===== src/rtl/ram_port_sequencer_if.sv =====
// ram_port_sequencer_if: host request/response channel of the RAM port sequencer
interface ram_port_sequencer_if #(
    parameter int ADDR_W = 6,
    parameter int DATA_W = 16
);
    logic              req_valid;
    logic              req_ready;
    logic [1:0]        req_op;
    logic [ADDR_W-1:0] req_addr;
    logic [DATA_W-1:0] req_data;
    logic              rsp_valid;
    logic              rsp_ready;
    logic [DATA_W-1:0] rsp_data;
    modport master (
        output req_valid, req_op, req_addr, req_data, rsp_ready,
        input  req_ready, rsp_valid, rsp_data
    );
    modport slave (
        input  req_valid, req_op, req_addr, req_data, rsp_ready,
        output req_ready, rsp_valid, rsp_data
    );
endinterface


===== src/rtl/ram_port_sequencer.sv =====
// ram_port_sequencer: drives a read-first single-port RAM for read/write/add/clear requests
module ram_port_sequencer #(
    parameter int                ADDR_W     = 6,
    parameter int                DATA_W     = 16,
    parameter logic [DATA_W-1:0] INIT_VALUE = '0
) (
    input  logic                CLK,
    input  logic                RST_n,
    ram_port_sequencer_if.slave host,
    output logic                init_done,
    output logic                ram_en,
    output logic                ram_we,
    output logic [ADDR_W-1:0]   ram_address,
    output logic [DATA_W-1:0]   ram_DI,
    input  logic [DATA_W-1:0]   ram_DO
);
    typedef enum logic [2:0] {INIT, IDLE, CAP, RMW, RESP} state_t;
    state_t            state;
    logic [ADDR_W-1:0] cnt;
    logic [ADDR_W-1:0] addr;
    logic [DATA_W-1:0] opnd;
    logic [1:0]        op;
    logic              acc;
    logic              wb;
    assign acc            = state == IDLE && host.req_valid;
    assign wb             = state == RMW && op == 2'd2;
    assign host.req_ready = state == IDLE;
    // RAM port is combinational from state and held quiet while in reset
    always_comb begin
        ram_en      = RST_n && (state == INIT || acc || wb);
        ram_we      = RST_n && (state == INIT || (acc && host.req_op[0]) || wb);
        ram_address = !RST_n ? '0 : state == INIT ? cnt : acc ? host.req_addr : wb ? addr : '0;
        ram_DI      = !RST_n ? '0 :
                      state == INIT ? INIT_VALUE :
                      acc ? (host.req_op == 2'd1 ? host.req_data :
                             host.req_op == 2'd3 ? INIT_VALUE : '0) :
                      wb ? ram_DO + opnd : '0;
    end
    always_ff @(posedge CLK or negedge RST_n) begin
        if (!RST_n) begin
            state          <= INIT;
            cnt            <= '0;
            addr           <= '0;
            opnd           <= '0;
            op             <= '0;
            init_done      <= 1'b0;
            host.rsp_valid <= 1'b0;
            host.rsp_data  <= '0;
        end else begin
            case (state)
                INIT: begin
                    cnt <= cnt == '1 ? cnt : cnt + ADDR_W'(1);
                    if (cnt == '1) begin
                        state     <= IDLE;
                        init_done <= 1'b1;
                    end
                end
                IDLE: if (host.req_valid) begin
                    op    <= host.req_op;
                    addr  <= host.req_addr;
                    opnd  <= host.req_data;
                    state <= host.req_op == 2'd2 ? RMW : CAP;
                end
                CAP, RMW: begin
                    host.rsp_data  <= ram_DO;
                    host.rsp_valid <= 1'b1;
                    state          <= RESP;
                end
                RESP: if (host.rsp_ready) begin
                    host.rsp_valid <= 1'b0;
                    state          <= IDLE;
                end
                default: state <= INIT;
            endcase
        end
    end
endmodule

===== src/flat_wrapper.sv =====
// flat-port wrapper written by rule: the top's interface ports become plain ports
module ram_port_sequencer_flat 
#(
    parameter int                ADDR_W     = 6,
    parameter int                DATA_W     = 16,
    parameter logic [DATA_W-1:0] INIT_VALUE = '0
)
  (CLK, RST_n, init_done, ram_en, ram_we, ram_address, ram_DI, ram_DO, host_req_valid, host_req_op, host_req_addr, host_req_data, host_rsp_ready, host_req_ready, host_rsp_valid, host_rsp_data);
  ram_port_sequencer_if #(.ADDR_W(ADDR_W), .DATA_W(DATA_W)) host_i ();
  input  logic CLK;
  input  logic RST_n;
  output logic init_done;
  output logic ram_en;
  output logic ram_we;
  output logic [ADDR_W-1:0] ram_address;
  output logic [DATA_W-1:0] ram_DI;
  input  logic [DATA_W-1:0] ram_DO;
  input wire logic [$bits(host_i.req_valid)-1:0] host_req_valid;
  input wire logic [$bits(host_i.req_op)-1:0] host_req_op;
  input wire logic [$bits(host_i.req_addr)-1:0] host_req_addr;
  input wire logic [$bits(host_i.req_data)-1:0] host_req_data;
  input wire logic [$bits(host_i.rsp_ready)-1:0] host_rsp_ready;
  output wire logic [$bits(host_i.req_ready)-1:0] host_req_ready;
  output wire logic [$bits(host_i.rsp_valid)-1:0] host_rsp_valid;
  output wire logic [$bits(host_i.rsp_data)-1:0] host_rsp_data;
  assign host_i.req_valid = host_req_valid;
  assign host_i.req_op = host_req_op;
  assign host_i.req_addr = host_req_addr;
  assign host_i.req_data = host_req_data;
  assign host_i.rsp_ready = host_rsp_ready;
  assign host_req_ready = host_i.req_ready;
  assign host_rsp_valid = host_i.rsp_valid;
  assign host_rsp_data = host_i.rsp_data;
  ram_port_sequencer #(.ADDR_W(ADDR_W), .DATA_W(DATA_W), .INIT_VALUE(INIT_VALUE)) u_core (.CLK(CLK), .RST_n(RST_n), .host(host_i), .init_done(init_done), .ram_en(ram_en), .ram_we(ram_we), .ram_address(ram_address), .ram_DI(ram_DI), .ram_DO(ram_DO));
endmodule

===== config.mk =====
export PLATFORM = asap7
export DESIGN_NAME = ram_port_sequencer_flat
export DESIGN_NICKNAME = d
export VERILOG_FILES = /design/src/rtl/ram_port_sequencer_if.sv /design/src/rtl/ram_port_sequencer.sv /design/src/flat_wrapper.sv
export SDC_FILE = /design/constraint.sdc
export NUM_CORES = 1
export LEC_CHECK = 0
export ABC_AREA = 1
export BUFFER_PORTS_ARGS = -buffer_cell BUFx2_ASAP7_75t_R
export CAP_MARGIN = 20
export CELL_PAD_IN_SITES_DETAIL_PLACEMENT = 0
export CELL_PAD_IN_SITES_GLOBAL_PLACEMENT = 1
export CORE_MARGIN = 1
export CORE_UTILIZATION = 44
export CORNER = TC
export CTS_CLUSTER_DIAMETER = 50
export CTS_CLUSTER_SIZE = 16
export DETAILED_ROUTE_END_ITERATION = 10
export PLACE_DENSITY = 0.91
export SYNTH_ARGS = -nofsm -noshare
export SYNTH_HDL_FRONTEND = slang
export SYNTH_SLANG_ARGS = --single-unit

===== constraint.sdc =====
# times in ps, capacitances in fF
create_clock -name CLK -period 340 [get_ports CLK]
set_input_delay 17 -clock CLK [delete_from_list [all_inputs] [get_ports CLK]]
set_output_delay 17 -clock CLK [all_outputs]
set_load 1 [all_outputs]

===== asap7_excerpts/config.mk =====
# Excerpt of asap7/config.mk
# The design's config.mk overrides what is set with ?=.
export DONT_USE_CELLS          = *x1p*_ASAP7* *xp*_ASAP7*
export DONT_USE_CELLS          += SDF* ICG*
export IO_PLACER_H             ?= M4
export IO_PLACER_V             ?= M5
export PLACE_DENSITY ?= 0.60
export MIN_ROUTING_LAYER       ?= M2
export MIN_CLK_ROUTING_LAYER   ?= M4
export MAX_ROUTING_LAYER       ?= M7

===== asap7_excerpts/tech.lef =====
# Excerpt of asap7/lef/asap7_tech_1x_201209.lef
LAYER M1
  TYPE ROUTING ;
  DIRECTION VERTICAL ;
  PITCH 0.036 ;
  WIDTH 0.018 ;
END M1
LAYER M2
  TYPE ROUTING ;
  DIRECTION HORIZONTAL ;
  WIDTH 0.018 ;
  PITCH 0.045 0.036 ;
END M2
LAYER M3
  TYPE ROUTING ;
  DIRECTION VERTICAL ;
  PITCH 0.036 ;
  WIDTH 0.018 ;
END M3
LAYER M4
  TYPE ROUTING ;
  DIRECTION HORIZONTAL ;
  PITCH 0.048 ;
  WIDTH 0.024 ;
END M4
LAYER M5
  TYPE ROUTING ;
  DIRECTION VERTICAL ;
  PITCH 0.048 ;
  WIDTH 0.024 ;
END M5
LAYER M6
  TYPE ROUTING ;
  DIRECTION HORIZONTAL ;
  PITCH 0.064 ;
  WIDTH 0.032 ;
END M6
LAYER M7
  TYPE ROUTING ;
  DIRECTION VERTICAL ;
  PITCH 0.064 ;
  WIDTH 0.032 ;
  TYPE ROUTING ;
  DIRECTION VERTICAL ;
END M7
# Excerpt of asap7/lef/asap7sc7p5t_28_R_1x_220121a.lef
SITE asap7sc7p5t
  CLASS CORE ;
  SIZE 0.054 BY 0.270 ;
END asap7sc7p5t

===== asap7_excerpts/setRC.tcl =====
# Excerpt of asap7/setRC.tcl
# kohm/um and fF/um, for estimates until the routed wires are extracted.
set_layer_rc -layer M2 -resistance 4.62311E-02 -capacitance 1.84542E-01
set_layer_rc -layer M3 -resistance 3.63251E-02 -capacitance 1.53955E-01
set_layer_rc -layer M4 -resistance 2.03083E-02 -capacitance 1.89434E-01
set_layer_rc -layer M5 -resistance 1.93005E-02 -capacitance 1.71593E-01
set_layer_rc -layer M6 -resistance 1.18619E-02 -capacitance 1.76146E-01
set_layer_rc -layer M7 -resistance 1.25311E-02 -capacitance 1.47030E-01
set_wire_rc -signal -resistance 3.23151E-02 -capacitance 1.73323E-01
set_wire_rc -clock -resistance 5.13971E-02 -capacitance 1.44549E-01

===== asap7_excerpts/cells.lib =====
/* An excerpt, not the whole library; the values are those that the flow read. It holds, for a
   selection of cell families, the type with the most total area after synthesis of run 1. It also
   covers part of the worst setup path after synthesis of run 1. Delay tables are given for some
   arcs of that path. Further tables are examples, with their first few index points only. All files
   have the units and conditions of the first. Other cells, attributes and tables are omitted. */
/* asap7/lib/NLDM/asap7sc7p5t_AO_RVT_TT_nldm_211120.lib.gz */
library (asap7sc7p5t_AO_RVT_TT_nldm_211120) {
  delay_model : table_lookup;
  capacitive_load_unit (1,ff);
  leakage_power_unit : "1pW";
  time_unit : "1ps";
  voltage_unit : "1V";
  nom_temperature : 25;
  nom_voltage : 0.7;
  operating_conditions (PVT_0P7V_25C) {
    process : 1;
    temperature : 25;
    voltage : 0.7;
  }
  cell (AOI21x1_ASAP7_75t_R) {
    area : 0.11664;
    leakage_power () {
      value : 126.959;
    }
    pin (Y) {
      direction : output;
      function : "(!A1 * !B) + (!A2 * !B)";
      max_capacitance : 23.04;
    }
    pin (A1) {
      direction : input;
      capacitance : 1.11252;
    }
    pin (A2) {
      direction : input;
      capacitance : 0.963289;
    }
    pin (B) {
      direction : input;
      capacitance : 1.13437;
    }
  }
}
/* asap7/lib/NLDM/asap7sc7p5t_INVBUF_RVT_TT_nldm_220122.lib.gz */
library (asap7sc7p5t_INVBUF_RVT_TT_nldm_211120) {
  cell (INVx1_ASAP7_75t_R) {
    area : 0.04374;
    leakage_power () {
      value : 51.1588;
    }
    pin (Y) {
      direction : output;
      function : "!A";
      max_capacitance : 46.08;
    }
    pin (A) {
      direction : input;
      capacitance : 0.619928;
    }
  }
}
/* asap7/lib/NLDM/asap7sc7p5t_SEQ_RVT_TT_nldm_220123.lib */
library (asap7sc7p5t_SEQ_RVT_TT_nldm_220123) {
  power_lut_template (passive_power_template_7x1) {
    variable_1 : input_transition_time;
  }
  cell (DFFASRHQNx1_ASAP7_75t_R) {
    area : 0.37908;
    leakage_power () {
      value : 288.555;
    }
    pin (QN) {
      direction : output;
      function : "IQN";
      max_capacitance : 46.08;
    }
    pin (CLK) {
      direction : input;
      capacitance : 0.462899;
      internal_power () {
        when : "(!D * !RESETN * !SETN * !QN)";
        rise_power (passive_power_template_7x1) {
          index_1 ("5, 10");
          values ( \
            "0.267014, 0.264108" \
          );
        }
      }
    }
    pin (D) {
      direction : input;
      capacitance : 0.561679;
    }
    pin (RESETN) {
      direction : input;
      capacitance : 0.73979;
    }
    pin (SETN) {
      direction : input;
      capacitance : 1.07945;
    }
    ff (IQN,IQNN) {
      clear : "!SETN";
      clocked_on : "CLK";
      next_state : "!D";
      preset : "!RESETN";
    }
  }
}
/* asap7/lib/NLDM/asap7sc7p5t_SIMPLE_RVT_TT_nldm_211120.lib.gz */
library (asap7sc7p5t_SIMPLE_RVT_TT_nldm_211120) {
  lu_table_template (delay_template_7x7_x1) {
    variable_1 : input_net_transition;
    variable_2 : total_output_net_capacitance;
  }
  cell (AND3x1_ASAP7_75t_R) {
    area : 0.08748;
    leakage_power () {
      value : 100.76;
    }
    pin (Y) {
      direction : output;
      function : "(A * B * C)";
      max_capacitance : 46.08;
    }
    pin (A) {
      direction : input;
      capacitance : 0.589755;
    }
    pin (B) {
      direction : input;
      capacitance : 0.553015;
    }
    pin (C) {
      direction : input;
      capacitance : 0.55229;
    }
  }
  cell (NAND2x1_ASAP7_75t_R) {
    area : 0.08748;
    leakage_power () {
      value : 91.2355;
    }
    pin (Y) {
      direction : output;
      function : "(!A) + (!B)";
      max_capacitance : 46.08;
      timing () {
        related_pin : "B";
        timing_sense : negative_unate;
        timing_type : combinational;
        cell_rise (delay_template_7x7_x1) {
          index_1 ("5, 10, 20, 40, 80, 160, 320");
          index_2 ("0.72, 1.44, 2.88, 5.76, 11.52, 23.04, 46.08");
          values ( \
            "8.419, 11.4826, 17.3441, 28.825, 51.5979, 97.0323, 187.847", \
            "10.162, 13.1686, 19.0423, 30.5922, 53.3917, 98.8044, 189.635", \
            "13.3084, 16.7799, 22.6515, 34.1504, 57.0868, 102.469, 193.251", \
            "17.7759, 22.5123, 29.8862, 41.8162, 64.6018, 110.272, 200.694", \
            "24.1527, 30.6965, 40.686, 55.8825, 79.3889, 124.63, 215.237", \
            "33.4962, 42.2914, 56.0224, 77.1194, 108.249, 155.287, 246.146", \
            "47.5216, 58.9688, 78.0247, 106.629, 149.89, 212.137, 307.112" \
          );
        }
      }
    }
    pin (A) {
      direction : input;
      capacitance : 0.990183;
    }
    pin (B) {
      direction : input;
      capacitance : 0.990331;
    }
  }
  cell (NOR2x1_ASAP7_75t_R) {
    area : 0.08748;
    pin (Y) {
      direction : output;
      function : "(!A * !B)";
      max_capacitance : 46.08;
      timing () {
        related_pin : "B";
        timing_sense : negative_unate;
        timing_type : combinational;
        cell_fall (delay_template_7x7_x1) {
          index_1 ("5, 10, 20, 40, 80, 160, 320");
          index_2 ("0.72, 1.44, 2.88, 5.76, 11.52, 23.04, 46.08");
          values ( \
            "7.43746, 9.9339, 14.7059, 24.0768, 42.7838, 80.1094, 154.764", \
            "9.06089, 11.5417, 16.4448, 25.7787, 44.5342, 81.8424, 156.466", \
            "11.6821, 14.8341, 19.867, 29.299, 48.0189, 85.2409, 159.968", \
            "15.2783, 19.5744, 26.2043, 36.3938, 55.0684, 92.5107, 166.811", \
            "20.1884, 25.9605, 35.1044, 48.7026, 69.7167, 107.044, 181.205", \
            "26.9752, 34.8514, 47.2917, 66.0905, 94.0984, 135.964, 210.14", \
            "36.3657, 47.0843, 63.6853, 89.4632, 127.108, 184.665, 268.804" \
          );
        }
      }
    }
    pin (A) {
      direction : input;
      capacitance : 1.00136;
    }
    pin (B) {
      direction : input;
      capacitance : 1.01718;
    }
  }
}

; ---- The excerpt's cells in the synthesized netlist of run 1
[synth_cell_usage]
columns = cell_type, n, area_um2
row1 = DFFASRHQNx1, 51, 19.333
row2 = AOI21x1, 42, 4.899
row3 = AND3x1, 43, 3.762
row4 = NAND2x1, 43, 3.762
row5 = INVx1, 83, 3.630
row6 = NOR2x1, 39, 3.412
row7 = types not in the excerpt (29), 156, 17.263
row8 = total, 457, 56.060

; ---- Cell delays on the worst setup path before layout of run 1
; OpenSTA, ideal clock, no wires.
[synth_path_start]
path_kind = reg2out
launch_clock_arrival_ps = 0.0
[synth_path_arcs]
columns = cell_type, arc, edges, in_slew_ps, load_fF, arc_delay_ps
row1 = DFFASRHQNx1, CLK->QN, rise->rise, 0.0, 1.74, 56.5
row2 = INVx1, A->Y, rise->fall, 29.0, 2.55, 19.9
row3 = NAND2x1, B->Y, fall->rise, 23.2, 0.62, 13.5
row4 = INVx1, A->Y, rise->fall, 13.7, 2.05, 13.4
row5 = FAx1, CI->CON, fall->rise, 16.7, 0.62, 21.3
row6 = INVx1, A->Y, rise->fall, 34.4, 2.62, 21.7
row7 = AND2x2, A->Y, fall->fall, 24.9, 1.52, 27.2
row8 = AOI21x1, A2->Y, fall->rise, 10.5, 3.52, 22.7
row9 = OAI21x1, A2->Y, rise->fall, 38.3, 0.92, 14.6
row10 = XOR2x2, A->Y, fall->rise, 15.9, 1.02, 34.6
row11 = NOR2x1, B->Y, rise->fall, 11.0, 0.55, 8.7
row12 = OA21x2, A1->Y, fall->fall, 11.5, 1.00, 24.4
[synth_path_end]
arrival_time_ps = 278.6
required_time_ps = 323.0
slack_ps = 44.4

==> metrics.md, run 1 <==
| Metric | Value |
|---|---|
| Peak fanout along the critical path | `3` |
| Wire length on M4 | `105 um` |
| Worst-Margin Slew | `132 ps` |
| Reg-to-reg slack, setup | `54 ps` |
| Most frequent standard cell in the layout excluding fill and tap cells | `BUFx2` |
| Crit path DAT | `361 ps` |
| Std cell rows | `41` |
| Final worst setup slack | `-37.7 ps` |
| Max Freq | `2650 MHz` |
| Final total power | `1210 uW` |
| Worst min-delay path class | `in2async` |
| Violated checks | `setup timing` |
| Sequential-to-total area share from yosys stat | `34.5%` |
| Clock input transition at the sequential cells of the worst setup and hold paths | `27 ps` |
| Top-level I/O count | `87` |
| Type of the worst setup path | `reg2out` |
| List of cells traversed by the critical path | `INVx2 -> NAND2x1 -> INVx2 -> FAx1 -> INVx1 -> AND2x2 -> AOI21x1 -> NOR2x1 -> NAND2x1 -> AOI21x1 -> OAI21x1 -> AOI21x1 -> BUFx3` |
| Post-synth cell types | `35` |
| Crit. End Element | `output pin` |
| Placeable core region | `124 um^2` |
| Warnings, synthesis | `1` |
| Most frequent cell on the critical path | `AOI21x1` |
| Clock network latency to the later pin of the worst-skew pair | `60 ps` |
| Post-DP HPWL | `1000 um` |
| First-pass GRT wire length | `2120 um` |
| Number of buffers inserted by port buffering | `86` |
| Fraction of post-synthesis cell area in the top cell type by area | `34.5%` |
| Compound-Gate Fraction of Synth Area | `25.3%` |
| Most used cells in the layout excluding fill and tap cells | `BUFx2, INVx1, AO21x1, DFFASRHQNx1, TIEHIx1` |
| Clock net sink count | `51` |
| Simple logic cell fraction of the synthesized area | `23.9%` |
| Kind of cell adding the most delay to the critical path | `simple AND/OR/NAND/NOR gates` |
| Cell area after layout | `73.0 um^2` |
| Number of buffers created by CTS | `5` |
| Number of pins exceeding their max-slew limit in the final report | `0` |
| H-tree depth | `2` |
| Max_cap viols | `0` |
| Die height | `13.3 um` |
| Horiz. Die Dim | `13.3 um` |
| Startpoint kind of the worst setup timing path | `register` |
| Final Cycle Share | `111%` |
| Worst-path cell with the longest stage delay | `DFFASRHQNx1` |
| Post-synthesis xor/xnor area fraction | `6.63%` |
| Clock buffer depth | `2` |
| Cell at the root of the clock tree | `BUFx4` |
| Worst IR Drop VDD | `8.52 mV` |
| Remaining global-route overflow | `0` |
| Per-instance average area after synthesis | `0.123 um^2` |
| M2 WL | `498 um` |
| Power per Cell Area | `16500 nW/um^2` |
| Flip-flop and latch count after synthesis | `51` |
| Drt initial violations | `100` |
| DRC Markers | `0` |
| Number of nets in the finished design | `703` |
| Cells after Synth | `457` |
| Placed standard-cell area | `66.4 um^2` |
| Fraction of layout cells with a size suffix above 1 | `34.8%` |
| Status | `finished, violations left` |
| Global-route usage over all layers | `9.13%` |
| Dominant combinational cell family by area after synthesis | `compound AO/OA/AOI/OAI gates` |
| Starting density of the core | `45.1%` |
| Placer Congestion | `0.593` |
| Max-slew headroom at the worst pin | `58.7%` |
| ANT cells | `0` |
| Data required time of the worst path | `323 ps` |
| Total negative slack | `-215 ps` |
| Leakage power figure | `0.0547 uW` |
| Pin count of the biggest net entering global routing | `49` |
| Cell type contributing the most total cell area after synthesis | `DFFASRHQNx1` |
| Synthesized cell area | `56.1 um^2` |
| Die footprint | `177 um^2` |
| Via-per-instance ratio | `6.30` |
| Number of fillers in the final layout | `723` |
| Number of iterations in the first detailed-routing pass | `4` |
| Routed Wire Length | `1330 um` |
| Via count of the first global-routing pass | `4462` |
| Post-synthesis adder-cell area fraction | `0.364%` |
| M3 Routed Length | `660 um` |
| ANT nets after route | `0` |
| Clock tree from TritonCTS | `built` |
| Time the worst path needs with I/O delays and setup | `378 ps` |
| Crit path buf inv count | `4` |
| Fin. Hold Viols | `0` |
| Clock skew | `4.56 ps` |
| Top cells by area in the synthesized netlist | `DFFASRHQNx1, AOI21x1, AO21x1` |
| Setup-failing EPs final | `12` |
| Setup repair after global routing missed its margin | `true` |
| Layout-stage area growth over the synthesis result | `30.1%` |
| Total number of vias | `4660` |
| Final core area utilization | `58.7%` |
| Maximum single-stage delay on the critical path | `67 ps` |
| WL per Instance | `1.79 um` |
==> final cells by class <==
type / instances / area, um^2 / share of cell area, %
tap: 82 / 2.39 / 3.28
timing repair buffer: 160 / 12.5 / 17.2
multi-input combinational: 305 / 31.8 / 43.6
inverter: 84 / 3.79 / 5.20
sequential: 51 / 19.3 / 26.5
clock buffer: 7 / 0.889 / 1.22
tie: 51 / 2.23 / 3.06
==> where the power goes <==
part / internal, uW / switching, uW / total, uW
logic: 350 / 420 / 770
clock network: 49.0 / 55.3 / 104
registers: 289 / 42.5 / 331
==> routing by layer <==
metal / vias up / share of wire [%] / GRT usage (%)
M6: 0 / 0 / 0
M2: 2508 / 38 / 20.2
M4: 70 / 7.9 / 2.24
M3: 267 / 50 / 19.1
M7: - / 0 / 0
M1: 1815 / - / -
M5: 0 / 4.7 / 3.01
==> state kept, by name, summed over array words and instances (netlist names) <==
register               cells
u_core.cnt                 6
u_core.opnd               16
u_core.init_done           1
u_core.host.rsp_data      16
u_core.op                  2
u_core.host.rsp_valid      1
u_core.state               3
u_core.addr                6
==> kinds of logic (layout without fill, tap and decap cells) <==
logic type,Yosys count,after routing
compound gates,133,133
fa+ha+maj,1,1
simple gates,148,148
buf+inv,100,251
other cells,1,51
flops,51,51
xor+xnor,23,23
==> tightest hold or removal path: stages <==
cell    delay (ps)
BUFx2           13
BUFx2           15
BUFx2           20
BUFx6f          30
==> stage by stage <==
step / instances / hold slack, ps / worst slack (ps)
2_1_floorplan: 507 / -4.16 / 44.4
3_3_place_gp: 669 / 32.6 / 14.7
3_5_place_dp: 669 / 33.5 / 9.15
4_1_cts: 732 / 4.56 / -39.6
5_1_grt: 740 / 4.10 / -52.3
6_report: 740 / 2.29 / -37.7
==> what timing repair did <==
| item | in CTS | in global routing |
|---|---|---|
| setup endpoints to repair | 22 | 18 |
| setup buffers | 13 | 9 |
| endpoints found under the hold margin | 54 | 0 |
| pin swaps | 17 | 14 |
| gates resized for setup | 24 | 4 |
| hold buffers | 43 | 0 |
==> final timing paths <==
kind	startpoint	to	cells after the start
hold reg to reg	u_core.host.rsp_valid$_DFFE_PN0P_	u_core.host.rsp_valid$_DFFE_PN0P_	2
setup / recovery	u_core.opnd[0]$_DFFE_PN0P_	ram_DI[12]	13
max in group asynchronous	RST_n	u_core.cnt[3]$_DFFE_PN0P_	4
min in group CLK	host_req_addr[3]	u_core.addr[3]$_DFFE_PN0P_	4
setup reg to reg	u_core.state[1]$_DFFE_PN0P_	u_core.cnt[2]$_DFFE_PN0P_	7
hold / removal	RST_n	u_core.host.rsp_data[3]$_DFFE_PN0P_	4
==> cell usage after synthesis <==
cell,number
AND2x2,9
AOI211x1,4
AND3x1,43
OR3x1,5
BUFx3,3
NOR2x1,39
TIEHIx1,1
BUFx2,9
NAND2x1,43
XOR2x1,1
OR2x2,1
OA21x2,13
OAI21x1,14
OA211x2,1
AND3x4,1
OAI22x1,1
XOR2x2,17
NAND3x1,1
DFFASRHQNx1,51
NOR2x2,3
AO22x1,3
AO21x2,1
AND2x4,1
AO32x1,2
XNOR2x1,1
OR5x1,1
AOI21x1,42
INVx2,1
AO21x1,51
FAx1,1
BUFx6f,4
XNOR2x2,4
OR4x1,1
INVx1,83
AOI22x1,1
No activity file was read; power rests on OpenSTA's default activity.
==> run 2, diff against run 1 <==
--- a/config.mk
+++ b/config.mk
@@ -16,7 +16,7 @@
 export CTS_CLUSTER_DIAMETER = 50
 export CTS_CLUSTER_SIZE = 16
 export DETAILED_ROUTE_END_ITERATION = 10
-export PLACE_DENSITY = 0.91
+export PLACE_DENSITY = 0.93
 export SYNTH_ARGS = -nofsm -noshare
 export SYNTH_HDL_FRONTEND = slang
 export SYNTH_SLANG_ARGS = --single-unit
==> run 2 against run 1 <==
Net effect:
- the flow still finishes with violations (setup timing)
- routed wire length is 0.23% higher
- combinational power is 0.9% lower
- sequential share of layout area grew 0.11 points
- critical path type unchanged
- critical endpoint unchanged
- largest cell class unchanged
==> metrics.md, run 2 (synthesis gave the netlist of run 1 again) <==
| Metric | Value |
|---|---|
| Status | `finished, violations left` |
| Violated checks | `setup timing` |
| Die footprint | `177 um^2 (unchanged)` |
| Via-per-instance ratio | `6.39 (+1.5%)` |
| Max_cap viols | `0 (unchanged)` |
| Maximum single-stage delay on the critical path | `68 ps (about the same)` |
| ANT nets after route | `0 (unchanged)` |
| Most frequent standard cell in the layout excluding fill and tap cells | `BUFx2` |
| Type of the worst setup path | `reg2out` |
| Int Power | `676 uW (-1.7%)` |
| Crit path buf inv count | `4 (unchanged)` |
| Worst-path cell with the longest stage delay | `DFFASRHQNx1` |
| DRC Markers | `0 (unchanged)` |
| Setup-failing EPs final | `13 (+1)` |
| Post-DP HPWL | `1000 um (+0.14%)` |
| Leakage power figure | `0.0540 uW (-1.3%)` |
| Crit path DAT | `360 ps (about the same)` |
| Placeable core region | `124 um^2 (unchanged)` |
| Number of pins exceeding their max-slew limit in the final report | `0 (unchanged)` |
| Total number of vias | `4703 (+0.92%)` |
| Final core area utilization | `58.4% (-0.23 points)` |
| Final total power | `1200 uW (-0.64%)` |
| Worst min-delay path class | `in2reg` |
| Crit. End Element | `output pin` |
| Routed Wire Length | `1330 um (+0.23%)` |
| Number of nets in the finished design | `698 (-0.71%)` |
| Kind of cell adding the most delay to the critical path | `simple AND/OR/NAND/NOR gates` |
| Max Freq | `2650 MHz (+0.16%)` |
| Power per Cell Area | `16500 nW/um^2 (-0.24%)` |
| Top flop regs | `u_core.host.rsp_data: 16 flops, u_core.opnd: 16 flops` |
| Fin. Hold Viols | `0 (unchanged)` |
| Worst-Margin Slew | `128 ps (-4.03 ps)` |
| Number of iterations in the first detailed-routing pass | `4 (unchanged)` |
| Global-route usage over all layers | `9.35% (+0.22 points)` |
| First-pass GRT wire length | `2140 um (+1.2%)` |
| Proportion of power drawn by the clock network | `8.5% (-0.2 points)` |
| Startpoint kind of the worst setup timing path | `register` |
| Layout-stage area growth over the synthesis result | `29.6%` |
| Most used cells in the layout excluding fill and tap cells | `BUFx2, INVx1, AO21x1, DFFASRHQNx1, TIEHIx1` |
| Most frequent cell on the critical path | `AOI21x1` |
| Peak fanout along the critical path | `3 (unchanged)` |
| Placer Congestion | `0.603 (+1.6%)` |
| Fraction of power consumed by sequential logic | `27.8% (+0.3 points)` |
| Switching power of the nets | `521 uW (+0.79%)` |
| Starting density of the core | `45.1% (unchanged)` |
| Setup repair after global routing missed its margin | `true` |
| Clock net sink count | `51 (unchanged)` |
| Final worst setup slack | `-37.2 ps (+0.587 ps)` |
| Fraction of power consumed by combinational cells | `63.7% (-0.2 points)` |
| Max-slew headroom at the worst pin | `60.0% (+1.3 points)` |
| Data required time of the worst path | `323 ps (about the same)` |
| Via count of the first global-routing pass | `4453 (-0.20%)` |
| Top-level I/O count | `87 (unchanged)` |
| Clock network latency to the later pin of the worst-skew pair | `61 ps (about the same)` |
| Pin count of the biggest net entering global routing | `49 (unchanged)` |
| Remaining global-route overflow | `0 (unchanged)` |
| Cell at the root of the clock tree | `BUFx4` |
| List of cells traversed by the critical path | `INVx2 -> NAND2x1 -> INVx2 -> FAx1 -> INVx1 -> AND2x2 -> AOI21x1 -> NOR2x1 -> NAND2x1 -> AOI21x1 -> OAI21x1 -> AOI21x1 -> BUFx3` |
| Proportion of total power due to net switching | `43.5% (+0.62 points)` |
| Time the worst path needs with I/O delays and setup | `377 ps (-0.587 ps)` |
| Drt initial violations | `83 (-17%)` |
| H-tree depth | `2 (unchanged)` |
| Clock tree from TritonCTS | `built` |
| WL per Instance | `1.81 um (+0.77%)` |
| Number of buffers created by CTS | `5 (unchanged)` |
| Horiz. Die Dim | `13.3 um (unchanged)` |
| Std cell rows | `41 (unchanged)` |
| Clock input transition at the sequential cells of the worst setup and hold paths | `27 ps (about the same)` |
| Die height | `13.3 um (unchanged)` |
| ANT cells | `0 (unchanged)` |
| Clock skew | `3.65 ps (-0.905 ps)` |
| Clock buffer depth | `2 (unchanged)` |
| Worst IR Drop VDD | `7.32 mV (-14%)` |
| Fraction of layout cells with a size suffix above 1 | `34.6% (-0.25 points)` |
| Number of buffers inserted by port buffering | `86 (unchanged)` |
| Final Cycle Share | `111% (-0.17 points)` |
run 2: cell count changes in the layout (fill, tap and decap cells not counted):
cell,previous run,this run
NAND2x2,1,3
BUFx3,40,35
BUFx6f,4,3
BUFx8,1,0
INVx1,77,78
NAND2x1,42,40
BUFx2,116,117
INVx2,6,5
INVx4,0,1
BUFx10,1,2
run 2: timing repair:
action | 4_1_cts | 5_1_grt
resized for setup | 22 | 10
endpoints found under the hold margin | 54 | 2
setup endpoints to repair | 22 | 20
pin swaps | 21 | 9
setup buffers | 15 | 1
hold buffers | 43 | 1
run 2: cell type report:
cell class | count | area (um^2)
sequential | 51 | 19.3
tie | 51 | 2.23
fill | 682 | 51.7
clock buffer | 7 | 0.787
inverter | 84 | 3.78
clock inverter | 1 | 0.0875
timing repair buffer | 155 | 12.2
multi-input combinational | 305 | 31.9
tap | 82 | 2.39
run 2: worst paths after layout:
kind	startpoint	endpoint	slack [ps]	depth (start not counted)
setup reg to reg	u_core.state[0]$_DFFE_PN0P_	u_core.cnt[2]$_DFFE_PN0P_	46	8
hold reg to reg	u_core.host.rsp_valid$_DFFE_PN0P_	u_core.host.rsp_valid$_DFFE_PN0P_	68	2
setup / recovery	u_core.opnd[0]$_DFFE_PN0P_	ram_DI[12]	-37	13
hold / removal	ram_DO[0]	u_core.host.rsp_data[0]$_DFFE_PN0P_	3	4
max in group asynchronous	RST_n	u_core.cnt[1]$_DFFE_PN0P_	280	5
min in group asynchronous	RST_n	u_core.host.rsp_data[7]$_DFFE_PN0P_	14	4
run 2: stage by stage:
stage	cell area, um^2	TNS (ps)	hold WS [ps]	setup slack [ps]	instances
floorplan	58.2	0	-4.16	44.4	507
global placement	66.4	0	33.7	14.6	668
detailed placement	66.4	0	33.9	9.92	668
CTS	72.3	-203	0.450	-36.7	734
global route	72.7	-421	1.40	-55.2	736
finish	72.7	-219	3.41	-37.2	736
run 2: worst register-to-register path: stages, from the launching register on:
cell and delay, ps:
DFFASRHQNx1 64, BUFx3 22, BUFx3 17, NAND2x1 17, NOR2x2 26, INVx1 23, AO21x2 38, OR3x1 37
XOR2x2 35
run 2: metal layers:
| layer | wire length [um] | GRT usage (%) | up-vias |
|---|---|---|---|
| M3 | 663 | 19.4 | 325 |
| M5 | 57 | 2.60 | 0 |
| M1 | - | - | 1806 |
| M7 | 0 | 0 | - |
| M6 | 0 | 0 | 0 |
| M2 | 473 | 20.8 | 2513 |
| M4 | 136 | 2.86 | 59 |
run 2: power by group through the flow:
stage	Combinational (uW)	Clock [uW]	Sequential, uW
floorplan	580	0	334
global placement	690	0	337
detailed placement	696	0	340
CTS	757	104	333
global route	801	109	337
finish	763	101	333
==> run 3, diff against run 2 <==
--- a/config.mk
+++ b/config.mk
@@ -11,12 +11,12 @@
 export CELL_PAD_IN_SITES_DETAIL_PLACEMENT = 0
 export CELL_PAD_IN_SITES_GLOBAL_PLACEMENT = 1
 export CORE_MARGIN = 1
-export CORE_UTILIZATION = 44
+export CORE_UTILIZATION = 25
 export CORNER = TC
 export CTS_CLUSTER_DIAMETER = 50
 export CTS_CLUSTER_SIZE = 16
 export DETAILED_ROUTE_END_ITERATION = 10
-export PLACE_DENSITY = 0.93
+export PLACE_DENSITY = 0.63
 export SYNTH_ARGS = -nofsm -noshare
 export SYNTH_HDL_FRONTEND = slang
 export SYNTH_SLANG_ARGS = --single-unit
==> run 3 against run 2 <==
Net effect:
- the run still ends with setup timing unresolved
- clock skew increased by 1.9 ps
- first-iteration DRC count increased by 4.8%
- global-route usage decreased by 3.0 points
- utilization decreased by 25 points
- die area increased by 63%
- clock power increased by 13%
- count of clock-buffer cells in the layout unchanged
- worst hold slack got worse by 0.81 ps
- total power increased by 1.3%
- sequential power about the same
- critical endpoint is now ram_DI[10]
- largest power group unchanged
==> metrics.md, run 3 (synthesis gave the netlist of run 1 again) <==
| Metric | Value |
|---|---|
| ANT nets after route | `0 (unchanged)` |
| ANT cells | `0 (unchanged)` |
| Fraction of power consumed by sequential logic | `27.3% (-0.5 points)` |
| Post-DP HPWL | `1150 um (+14%)` |
| Most frequent cell on the critical path | `AOI21x1` |
| Placer Congestion | `0.531 (-12%)` |
| List of cells traversed by the critical path | `INVx1 -> NAND2x1 -> INVx2 -> FAx1 -> INVx1 -> BUFx3 -> NAND3x1 -> AOI21x1 -> AOI21x1 -> XOR2x1 -> NAND2x1 -> AOI21x1 -> BUFx3` |
| Clock net sink count | `51 (unchanged)` |
| Clock input transition at the sequential cells of the worst setup and hold paths | `32 ps (+5 ps)` |
| Routed Wire Length | `1480 um (+11%)` |
| Cell area after layout | `74.0 um^2 (+1.9%)` |
| First-pass GRT wire length | `2310 um (+7.9%)` |
| FF-to-FF path depth | `7 (-1)` |
| Crit path buf inv count | `5 (+1)` |
| Time the worst path needs with I/O delays and setup | `386 ps (+9.23 ps)` |
| Peak fanout along the critical path | `4 (+1)` |
| Clock buffer depth | `2 (unchanged)` |
| Inst Count DP | `697 (+4.3%)` |
| Setup repair after global routing missed its margin | `true` |
| Max-slew headroom at the worst pin | `56.1% (-3.9 points)` |
| Startpoint kind of the worst setup timing path | `register` |
| Via count of the first global-routing pass | `4677 (+5.0%)` |
| Worst-path cell with the longest stage delay | `DFFASRHQNx1` |
| Cell at the root of the clock tree | `BUFx4` |
| DRC Markers | `0 (unchanged)` |
| Number of iterations in the first detailed-routing pass | `4 (unchanged)` |
| Number of pins exceeding their max-slew limit in the final report | `0 (unchanged)` |
| Endpoint of the worst-slack reg-to-reg timing path | `u_core.cnt[2]$_DFFE_PN0P_` |
| Violated checks | `setup timing` |
| Number of fillers in the final layout | `1137 (+67%)` |
| Global-route usage over all layers | `6.38% (-3.0 points)` |
| Int Power | `692 uW (+2.3%)` |
| Stages on the worst setup path | `13 (unchanged)` |
| Worst IR Drop VDD | `3.12 mV (-57%)` |
| Fraction of layout cells with a size suffix above 1 | `34.0% (-0.51 points)` |
| Number of buffers inserted by port buffering | `86 (unchanged)` |
| Horiz. Die Dim | `17.0 um (+28%)` |
| Max_cap viols | `0 (unchanged)` |
| Setup-failing EPs final | `13 (unchanged)` |
| Worst-Margin Slew | `141 ps (+12.4 ps)` |
| Most frequent standard cell in the layout excluding fill and tap cells | `BUFx2` |
| Fraction of power consumed by combinational cells | `63.3% (-0.4 points)` |
| Number of buffers created by CTS | `5 (unchanged)` |
| Die footprint | `288 um^2 (+63%)` |
| Most used cells in the layout excluding fill and tap cells | `BUFx2, INVx1, AO21x1, DFFASRHQNx1, TIEHIx1` |
| Proportion of total power due to net switching | `42.9% (-0.59 points)` |
| Leakage power figure | `0.0545 uW (+1.0%)` |
| Power per Cell Area | `16400 nW/um^2 (-0.58%)` |
| Reg-to-reg slack, setup | `49 ps (+3 ps)` |
| WL per Instance | `1.93 um (+6.6%)` |
| Clock skew | `5.56 ps (+1.91 ps)` |
| Max Freq | `2590 MHz (-2.4%)` |
| Final worst setup slack | `-46.4 ps (-9.23 ps)` |
| Number of nets in the finished design | `702 (+0.57%)` |
| Clock tree from TritonCTS | `built` |
| Worst min-delay path class | `in2reg` |
| Type of the worst setup path | `reg2out` |
| Status | `finished, violations left` |
| Proportion of power drawn by the clock network | `9.4% (+0.9 points)` |
| M2 WL | `584 um (+23%)` |
| Startpoint of the most critical register-to-register path | `u_core.state[2]$_DFFE_PN0P_` |
| Top flop regs | `u_core.host.rsp_data: 16 flops, u_core.opnd: 16 flops` |
| Total number of vias | `4634 (-1.5%)` |
| Termination of the worst setup path | `ram_DI[10]` |
| Drt initial violations | `87 (+4.8%)` |
| Finished Layout Cells | `768 (+4.3%)` |
| Kind of cell adding the most delay to the critical path | `buffers and inverters` |
| Final Cycle Share | `114% (+2.7 points)` |
| Crit. End Element | `output pin` |
| Maximum single-stage delay on the critical path | `64 ps (-3 ps)` |
| Wire length on M4 | `106 um (-22%)` |
| Placed standard-cell area | `67.3 um^2 (+1.4%)` |
| Final core area utilization | `33.4% (-25 points)` |
| Crit path DAT | `369 ps (+9 ps)` |
| Top-level I/O count | `87 (unchanged)` |
| M3 Routed Length | `736 um (+11%)` |
| Clock network latency to the later pin of the worst-skew pair | `62 ps (about the same)` |
| Remaining global-route overflow | `0 (unchanged)` |
| Switching power of the nets | `521 uW (-0.11%)` |
| Fin. Hold Viols | `0 (unchanged)` |
| Layout-stage area growth over the synthesis result | `32.0%` |
| Via-per-instance ratio | `6.03 (-5.6%)` |
| Starting density of the core | `25.3% (-20 points)` |
| Std cell rows | `55 (+34%)` |
| Setup crit start | `u_core.opnd[0]$_DFFE_PN0P_` |
| Data required time of the worst path | `323 ps (about the same)` |
| Placeable core region | `221 um^2 (+78%)` |
| Pin count of the biggest net entering global routing | `66 (+35%)` |
| Hold Worst Slack | `2.60 ps (-0.810 ps)` |
| H-tree depth | `2 (unchanged)` |
| Die height | `17.0 um (+28%)` |
==> run 3: power groups by stage <==
stage | clock (uW) | sequential, uW | combinational, uW
detailed placement | 0 | 341 | 701
global placement | 0 | 340 | 698
CTS | 117 | 331 | 753
floorplan | 0 | 334 | 580
global route | 122 | 336 | 812
finish | 114 | 331 | 768
==> run 3: layout make-up <==
| cell class | instances | area [um^2] | area share (%) |
|---|---|---|---|
| clock inverters | 1 | 0.321 | 0.433 |
| clock buffers | 7 | 0.889 | 1.20 |
| multi-input cells | 305 | 31.8 | 43.0 |
| tie cells | 51 | 2.23 | 3.01 |
| flip-flops and latches | 51 | 19.3 | 26.1 |
| well taps | 110 | 3.21 | 4.33 |
| repair buffers | 159 | 12.5 | 16.9 |
| inverters | 84 | 3.72 | 5.02 |
==> run 3: worst register-to-register path: cells and delay by family, from the launching register on <==
| family | cells | stage delay (ps) |
|---|---|---|
| AND/OR/NAND/NOR | 2 | 60 |
| flip-flops | 1 | 74 |
| buffers and inverters | 3 | 68 |
| AO/OA/AOI/OAI | 1 | 38 |
| XOR/XNOR | 1 | 35 |
==> run 3: repair_timing <==
action / CTS / global route
pin swaps: 17 / 9
hold buffers: 44 / 1
setup buffers: 14 / 3
hold endpoints to repair: 90 / 1
resized for setup: 16 / 5
gates cloned: 0 / 1
endpoints found under the setup margin: 18 / 18
==> run 3: worst min-delay path by stage <==
stage / from / end / cells past startpoint
floorplan: RST_n / u_core.addr[0]$_DFFE_PN0P_ / 0
global placement: host_req_op[1] / u_core.op[1]$_DFFE_PN0P_ / 2
detailed placement: host_req_op[1] / u_core.op[1]$_DFFE_PN0P_ / 2
CTS: host_req_data[4] / u_core.opnd[4]$_DFFE_PN0P_ / 4
global route: host_req_data[4] / u_core.opnd[4]$_DFFE_PN0P_ / 4
finish: host_req_data[4] / u_core.opnd[4]$_DFFE_PN0P_ / 4
==> run 3: per-layer routing <==
layer / vias up / share of wire, % / global-route usage (%)
M2: 2564 / 39 / 14.3
M7: - / 0 / 0
M3: 195 / 50 / 13.1
M5: 0 / 3.5 / 1.70
M6: 0 / 0 / 0
M1: 1816 / - / -
M4: 59 / 7.2 / 1.91
==> run 3: stage by stage <==
stage	setup slack (ps)	setup TNS (ps)	total power (uW)
after global placement	12.4	0	1040
after CTS	-51.3	-340	1200
after detailed placement	10.1	0	1040
after floorplan	44.4	0	914
final	-46.4	-327	1210
after global routing	-68.0	-579	1270
